--- src/rtl/ps2_rx_fifo.sv ---
// ps2_rx_fifo: PS/2 device-to-host receiver with a shift history of the
// last DEPTH accepted bytes. The raw kbclk and data pins are synchronised,
// and kbclk is also glitch-filtered. Each 11-bit frame (start, 8 data bits
// LSB first, odd parity, stop) is decoded and checked. Stalled frames are
// aborted by a watchdog.
//
// Optional feature macro: PS2_BREAK_FILTER_EN. When it is defined, a 0xF0
// break code is not pushed. Instead it flags the next valid byte through
// key_release.
//
// Output semantics: byte_valid, parity_err and frame_err are one-cycle
// strobes with no backpressure. data_out changes in the same cycle that
// byte_valid is high, and it is stable at all other times. key_release is
// only meaningful in the cycle that byte_valid is high.
module ps2_rx_fifo #(
  parameter int SYNC_STAGES    = 2,
  parameter int DEB_CYCLES     = 8,
  parameter int DEPTH          = 2,
  parameter int TIMEOUT_CYCLES = 50000
) (
  input  logic               clk,
  input  logic               rst_n,
  input  logic               kbclk,
  input  logic               in,
  output logic [8*DEPTH-1:0] data_out,
  output logic               byte_valid,
  output logic               parity_err,
  output logic               frame_err,
  output logic               busy,
  output logic               key_release,
  output logic [1:0]         dbg_state
);

  localparam int DW = $clog2(DEB_CYCLES + 1);
  localparam int TW = $clog2(TIMEOUT_CYCLES + 1);

  typedef enum logic [1:0] {
    IDLE   = 2'd0,
    DATA   = 2'd1,
    PARITY = 2'd2,
    STOP   = 2'd3
  } state_t;

  state_t                 state;
  logic [SYNC_STAGES-1:0] clk_sync;
  logic [SYNC_STAGES-1:0] dat_sync;
  logic                   clk_s;
  logic                   dat_s;
  logic [DW-1:0]          deb_cnt;
  logic                   filt_q;
  logic                   filt_d1;
  logic                   sample;
  logic [TW-1:0]          to_cnt;
  logic [2:0]             bit_cnt;
  logic [7:0]             shift_q;
  logic                   par_q;
  logic [8*DEPTH-1:0]     hist_next;
`ifdef PS2_BREAK_FILTER_EN
  logic                   rel_flag;
`endif

  assign clk_s     = clk_sync[SYNC_STAGES-1];
  assign dat_s     = dat_sync[SYNC_STAGES-1];
  assign sample    = filt_d1 & ~filt_q;
  assign busy      = (state != IDLE);
  assign dbg_state = state;

  // History shift: the newest byte enters at [7:0] and the oldest byte drops out.
  generate
    if (DEPTH == 1) begin : g_hist_one
      assign hist_next = shift_q;
    end else begin : g_hist_many
      assign hist_next = {data_out[8*DEPTH-9:0], shift_q};
    end
  endgenerate

  // Pin synchronisers. They reset high because the PS/2 bus idles high.
  always_ff @(posedge clk or negedge rst_n) begin
    if (!rst_n) begin
      clk_sync <= '1;
      dat_sync <= '1;
    end else begin
      clk_sync <= {clk_sync[SYNC_STAGES-2:0], kbclk};
      dat_sync <= {dat_sync[SYNC_STAGES-2:0], in};
    end
  end

  // Glitch filter: follow the synchronised kbclk only after DEB_CYCLES
  // consecutive cycles that disagree with the current filtered level.
  always_ff @(posedge clk or negedge rst_n) begin
    if (!rst_n) begin
      deb_cnt <= '0;
      filt_q  <= 1'b1;
      filt_d1 <= 1'b1;
    end else begin
      filt_d1 <= filt_q;
      if (clk_s != filt_q) begin
        if (deb_cnt == DW'(DEB_CYCLES - 1)) begin
          filt_q  <= clk_s;
          deb_cnt <= '0;
        end else begin
          deb_cnt <= deb_cnt + 1'b1;
        end
      end else begin
        deb_cnt <= '0;
      end
    end
  end

  // Watchdog: count idle cycles between sample events while a frame is open.
  always_ff @(posedge clk or negedge rst_n) begin
    if (!rst_n) begin
      to_cnt <= '0;
    end else if (sample || state == IDLE) begin
      to_cnt <= '0;
    end else begin
      to_cnt <= to_cnt + 1'b1;
    end
  end

  // Frame FSM with registered strobes. A sample event takes priority over a timeout.
  always_ff @(posedge clk or negedge rst_n) begin
    if (!rst_n) begin
      state       <= IDLE;
      bit_cnt     <= '0;
      shift_q     <= '0;
      par_q       <= 1'b0;
      data_out    <= '0;
      byte_valid  <= 1'b0;
      parity_err  <= 1'b0;
      frame_err   <= 1'b0;
`ifdef PS2_BREAK_FILTER_EN
      key_release <= 1'b0;
      rel_flag    <= 1'b0;
`endif
    end else begin
      byte_valid  <= 1'b0;
      parity_err  <= 1'b0;
      frame_err   <= 1'b0;
`ifdef PS2_BREAK_FILTER_EN
      key_release <= 1'b0;
`endif
      if (sample) begin
        case (state)
          IDLE: begin
            if (!dat_s) begin
              state   <= DATA;
              bit_cnt <= '0;
            end
          end
          DATA: begin
            shift_q <= {dat_s, shift_q[7:1]};
            bit_cnt <= bit_cnt + 1'b1;
            if (bit_cnt == 3'd7) state <= PARITY;
          end
          PARITY: begin
            par_q <= dat_s;
            state <= STOP;
          end
          STOP: begin
            state <= IDLE;
            if (!dat_s) begin
              frame_err <= 1'b1;
`ifdef PS2_BREAK_FILTER_EN
              rel_flag  <= 1'b0;
`endif
            end else if (!(^{shift_q, par_q})) begin
              parity_err <= 1'b1;
`ifdef PS2_BREAK_FILTER_EN
              rel_flag   <= 1'b0;
`endif
            end else begin
`ifdef PS2_BREAK_FILTER_EN
              if (shift_q == 8'hF0) begin
                rel_flag <= 1'b1;
              end else begin
                data_out    <= hist_next;
                byte_valid  <= 1'b1;
                key_release <= rel_flag;
                rel_flag    <= 1'b0;
              end
`else
              data_out   <= hist_next;
              byte_valid <= 1'b1;
`endif
            end
          end
          default: state <= IDLE;
        endcase
      end else if (state != IDLE && to_cnt == TW'(TIMEOUT_CYCLES - 1)) begin
        state     <= IDLE;
        frame_err <= 1'b1;
`ifdef PS2_BREAK_FILTER_EN
        rel_flag  <= 1'b0;
`endif
      end
    end
  end

`ifndef PS2_BREAK_FILTER_EN
  assign key_release = 1'b0;
`endif

endmodule

--- config.mk ---
export PLATFORM = ihp-sg13g2
export DESIGN_NAME = ps2_rx_fifo
export DESIGN_NICKNAME = d
export VERILOG_FILES = /design/src/rtl/ps2_rx_fifo.sv
export SDC_FILE = /design/constraint.sdc
export NUM_CORES = 1
export LEC_CHECK = 0
export BUFFER_PORTS_ARGS = -buffer_cell sg13g2_buf_1
export CAP_MARGIN = 30
export CORE_ASPECT_RATIO = 1.75
export CORE_MARGIN = 30
export CORE_UTILIZATION = 45
export DETAILED_ROUTE_END_ITERATION = 10
export GPL_ROUTABILITY_DRIVEN = 0
export PLACE_DENSITY = 0.66
export SLEW_MARGIN = 20
export SYNTH_ARGS = -nofsm -noshare
export SYNTH_HDL_FRONTEND = slang
export SYNTH_SLANG_ARGS = --single-unit
export TNS_END_PERCENT = 50
--- constraint.sdc ---
create_clock -name clk -period 1.4 [get_ports clk]
set_input_delay 0.28 -clock clk [delete_from_list [all_inputs] [get_ports clk]]
set_output_delay 0.28 -clock clk [all_outputs]
set_load 0.05 [all_outputs]
* After elaboration in Yosys (flattened, before gate mapping)
Cells that the tools add are included.
** Storage, ports and cells
- Bits in registers :: 59
- Logic and storage cells :: 64
- Output and inout bits :: 23
- Input bits :: 4
** Cells by class
- Mux-type cells :: 22
- Bitwise operators :: 2
- Equality and inequality tests :: 10
- $add $sub $neg :: 3
- Reductions and logical operators :: 13
** Operators with widths (number)
- adder 16 x 1 -> 16 bit, second input constant :: 1
- equality test 16 bit, second input constant :: 1
- 2-to-1 mux 16 bit :: 1
- 2-to-1 mux 1 bit :: 12
- parity 9 bit :: 1
- 2-to-1 mux 2 bit :: 4
- 2-to-1 mux 4 bit :: 2
- one-hot mux 2 bit (4 select lines) :: 1
- != test 3 bit, second input constant :: 2
- one-hot mux 3 bit (2 select lines) :: 1
- AND reduction 2 bit :: 3
- AND reduction 3 bit :: 2
- nonzero test 2 bit :: 3
- adder 4 x 1 -> 4 bit, second input constant :: 1
- equality test 2 bit, second input constant :: 2
- equality test 4 x 3 -> 1 bit, second input constant :: 1
- AND reduction 4 bit :: 1
- adder 3 x 1 -> 3 bit, second input constant :: 1
- equality test 3 bit, second input constant :: 1
- 2-to-1 mux 3 bit :: 1
- equality test 2 x 1 -> 1 bit, second input constant :: 1
- logical NOT 2 bit :: 1
- != test 2 bit, second input constant :: 1
- AND 1 bit :: 1
- other kinds (4) :: 4

* Depth between registers and ports, before layout
- Word-level depth :: 5
- Depth in mapped cells :: 7
- Gate-level depth less buffers :: 5

* Worst setup path before layout
OpenSTA, ideal clock, no wires.
- Path kind :: register to register
- Start point :: reg state[0] (netlist: dbg_state[0])
- End point :: reg to_cnt[10]
- Setup time :: 122 ps
- Clock period less this slack :: 1311 ps
- Cell stages (with the launch flop) :: 7
- Slack :: 89 ps
- Arrival time :: 1188 ps
- Path through :: dfrbpq_1 buf_2 nor2_1 inv_1 nand2_1 buf_1 nor2_1
** On the way
- Cells in the longest elaborated chain, start to end :: 3
** RTL lines
- from (decl) :: RTL line 44 : state_t state;
- from (signal assigned) :: RTL line 124 : state <= IDLE;
- from (signal assigned) :: RTL line 147 : state <= DATA;
- from (signal assigned) :: RTL line 154 : if (bit_cnt == 3'd7) state <= PARITY;
- logical NOT 2 bit :: RTL line 114 : end else if (sample || state == IDLE) begin
- logical OR 1 bit :: RTL line 114
- 2-to-1 mux 16 bit :: RTL line 114
- to (signal assigned) :: RTL line 117 : to_cnt <= to_cnt + 1'b1;
- to (decl) :: RTL line 53 : logic [TW-1:0] to_cnt;
No other way between the ends.
A chain may end at the register's enable or synchronous reset.

* Worst setup path after layout
- Start point :: reg state[0] (netlist: dbg_state[0])
- End point :: out busy
** On the way
- Cells in the longest elaborated chain, start to end :: 1
** RTL lines
- nonzero test 2 bit :: RTL line 65 : assign busy = (state != IDLE);
- to (decl) :: RTL line 29 : output logic busy,
No other way between the ends.

==> metrics.txt <==
status complete, but fails checks; violated checks fanout limit; wire per inst 24.54 µm; Starting DRT DRC Count 78; CP endpoint kind output pin; critical setup path kind reg2out; worst r2r path cells 6; Setup crit start dbg_state[0]; routed vias/inst 5.664; number of tapcells 0; mux contribution to synthesized area 0.1019; register area 0.002890 mm²; Leak 325.1 nW; PortBufs 25; Worst Path Arrival 0.99 ns; antenna viol nets, final 0; Root Buffer buf_4; Ys Warns 1; Worst Setup EP busy; starting density of the core 0.4586; initial antenna violation count 0; most common cell after layout, fill and taps aside dfrbpq_1; Max Freq 785.7 MHz; Die Span Y 194.2 µm; # fillers 562; CTS tree done; vias in the first global route 1,683; FF-to-FF End data_out[12]; routed length on Metal2 approximately 3900 µm; area grow syn2layout 14.81%; Clock Power Share 0.302; register bit total from synthesis 59; Worst-Margin Slew 0.2433 ns; Post-Synthesis Cell Area ~0.0046 mm²; Crit Path Max Fanout 8; Final Max Slew Viols 0; Final Setup Violations 0; grt ovf 0; max-fanout violation count 1; Core Area 0.01010 mm²; first drt pass iteration count 4; synthesized area per cell 21.64 µm²; Hold Violations, Final 0; Synth area leaders dfrbpq_1 (62%), mux2_1 (10%), xnor2_1 (5.6%), nor2_1 (4.5%), xor2_1 (2.5%); CP startpoint kind flip-flop; share of layout cells above drive strength 1 0.09124; hold buffers post-CTS 0; largest area contributor in the netlist dfrbpq_1; placed cells around 250; Simple-Gate Fraction of Synth Area 0.1258; largest family of logic cells by synthesized area simple AND/OR/NAND/NOR gates; Yosys cell types 25; Die Width 136.7 µm; Final min period 1.273 ns; Tcrit/Tclk final 0.9092; maximum vdd ir drop 15.08 mV; post-CTS setup repair buffer count 0; switch share 0.1948; die area 0.02654 mm²; cts repair resizes 0; fin cells 274; latest clock arrival within the worst-skew pair 0.33 ns; area of the multi-input gates 0.001560 mm²; highest metal used Metal4; Residual DRC 0; H-tree lvl count 4; Pwr Total about 4.4 mW; post-synthesis compound-gate area fraction 0.02781; net switching power 0.8600 mW; Sum Neg Setup Slack 0 ns; most frequent cells in the layout dfrbpq_1 (59), buf_1 (38), nor2_1 (29); first-pass GRT wire length 10,700 µm; DR WL Metal4 99 µm; pwr dens between 800 and 900 mW/mm²; worst hold path class in2reg; Sink Count 59; worst reg2reg setup slack 0.14 ns; Core Rows 35; Fin Clk Skew about 0.004 ns; GRT Resource Usage Total 0.03922; dpl hpwl 5262 µm; Detail Route Metal3 WL 2725 µm; Synth Instances 214; post-synthesis sequential area ratio 0.6242; most used flip-flop cell after synthesis dfrbpq_1; clk buf depth 2; number of buffers created by CTS 17; RR Startpoint filt_q; post-synth top area share 0.6242; Ports 27; max cap viols 0; share of power burned in registers 0.590; RSZ-0062 raised after global routing false; CP required 1.12 ns; internal power 3.555 mW; Combinational Power Share 0.108; ant diodes 0; largest net degree at the start of global routing 17; post-synthesis xor/xnor area fraction 0.08151; final-stage net count 275; total number of vias 1,552; syn nets 218; Post-Route WL 6725 µm; Reg clk slew, reported paths 0.03 ns; max_slew headroom 0.9030
==> cell type report <==
cell class              instances  share of cell area
tie cells                       1            0.001365
inverters                      12             0.01229
flip-flops and latches         59              0.5437
repair buffers                 45             0.07031
multi-input cells             135              0.2935
clock buffers                  17             0.07372
clock inverters                 5            0.005119
==> metrics by stage <==
stage	cell area [µm²]	worst slack [ns]	util	hold WS (ns)
2_1_floorplan	4630	0.08927	-	0.1836
3_3_place_gp	4897	0.1721	0.4850	0.1851
3_5_place_dp	4897	0.1373	0.4850	0.1842
4_1_cts	5316	0.1196	0.5265	0.04063
5_1_grt	5316	0.01058	0.5265	0.03305
6_report	5316	0.1272	0.5265	0.05835
==> state kept, by name (all words and copies together) (netlist names) <==
| register | flops |
|---|---|
| par_q | 1 |
| filt_d1 | 1 |
| deb_cnt | 4 |
| shift_q | 8 |
| byte_valid | 1 |
| parity_err | 1 |
| bit_cnt | 3 |
| dat_sync | 2 |
| clk_sync | 2 |
| frame_err | 1 |
| data_out | 16 |
| dbg_state | 2 |
| filt_q | 1 |
| to_cnt | 16 |
==> power by group through the flow <==
stage	Sequential (mW)	Combinational, mW	Clock, mW
floorplan	2.62	0.335	0
global placement	2.62	0.472	0
detailed placement	2.63	0.482	0
CTS	2.61	0.484	1.36
global route	2.62	0.535	1.43
finish	2.61	0.477	1.33
==> kinds of logic after synthesis <==
| group | after synthesis |
|---|---|
| compound gates | 14 |
| mux | 26 |
| flops | 59 |
| xor+xnor | 26 |
| buf+inv | 19 |
| simple gates | 69 |
| other cells | 1 |
==> cell usage after synthesis, types with 3 or more instances <==
cell type	instances
nand3_1	6
buf_1	4
o21ai_1	4
a21oi_1	9
xor2_1	8
dfrbpq_1	59
mux2_1	26
inv_1	12
nor2_1	29
nor4_1	3
nand2_1	13
xnor2_1	18
nand4_1	8
==> worst min-delay path by stage <==
stage	slack, ns	startpoint	end	cells after the start
after global routing	0.03	kbclk	clk_sync[0]	2
after CTS	0.04	kbclk	clk_sync[0]	2
after detailed placement	0.18	clk_sync[0]	clk_sync[1]	0
after floorplan	0.18	clk_sync[0]	clk_sync[1]	0
after global placement	0.19	clk_sync[0]	clk_sync[1]	0
final	0.06	kbclk	clk_sync[0]	2
==> metal layers <==
metal / global-route usage / vias to the layer above
Metal1: - / 878
Metal3: 0.05546 / 22
Metal5: 0 / -
Metal4: 0.001058 / 0
Metal2: 0.1062 / 652
==> worst max-delay path, stage by stage (launching register included) <==
cell	delay (ns)
dfrbpq_1	0.25
nor2_1	0.15
inv_1	0.08
buf_1	0.19
Note: power is estimated with default switching activity, not from simulation.
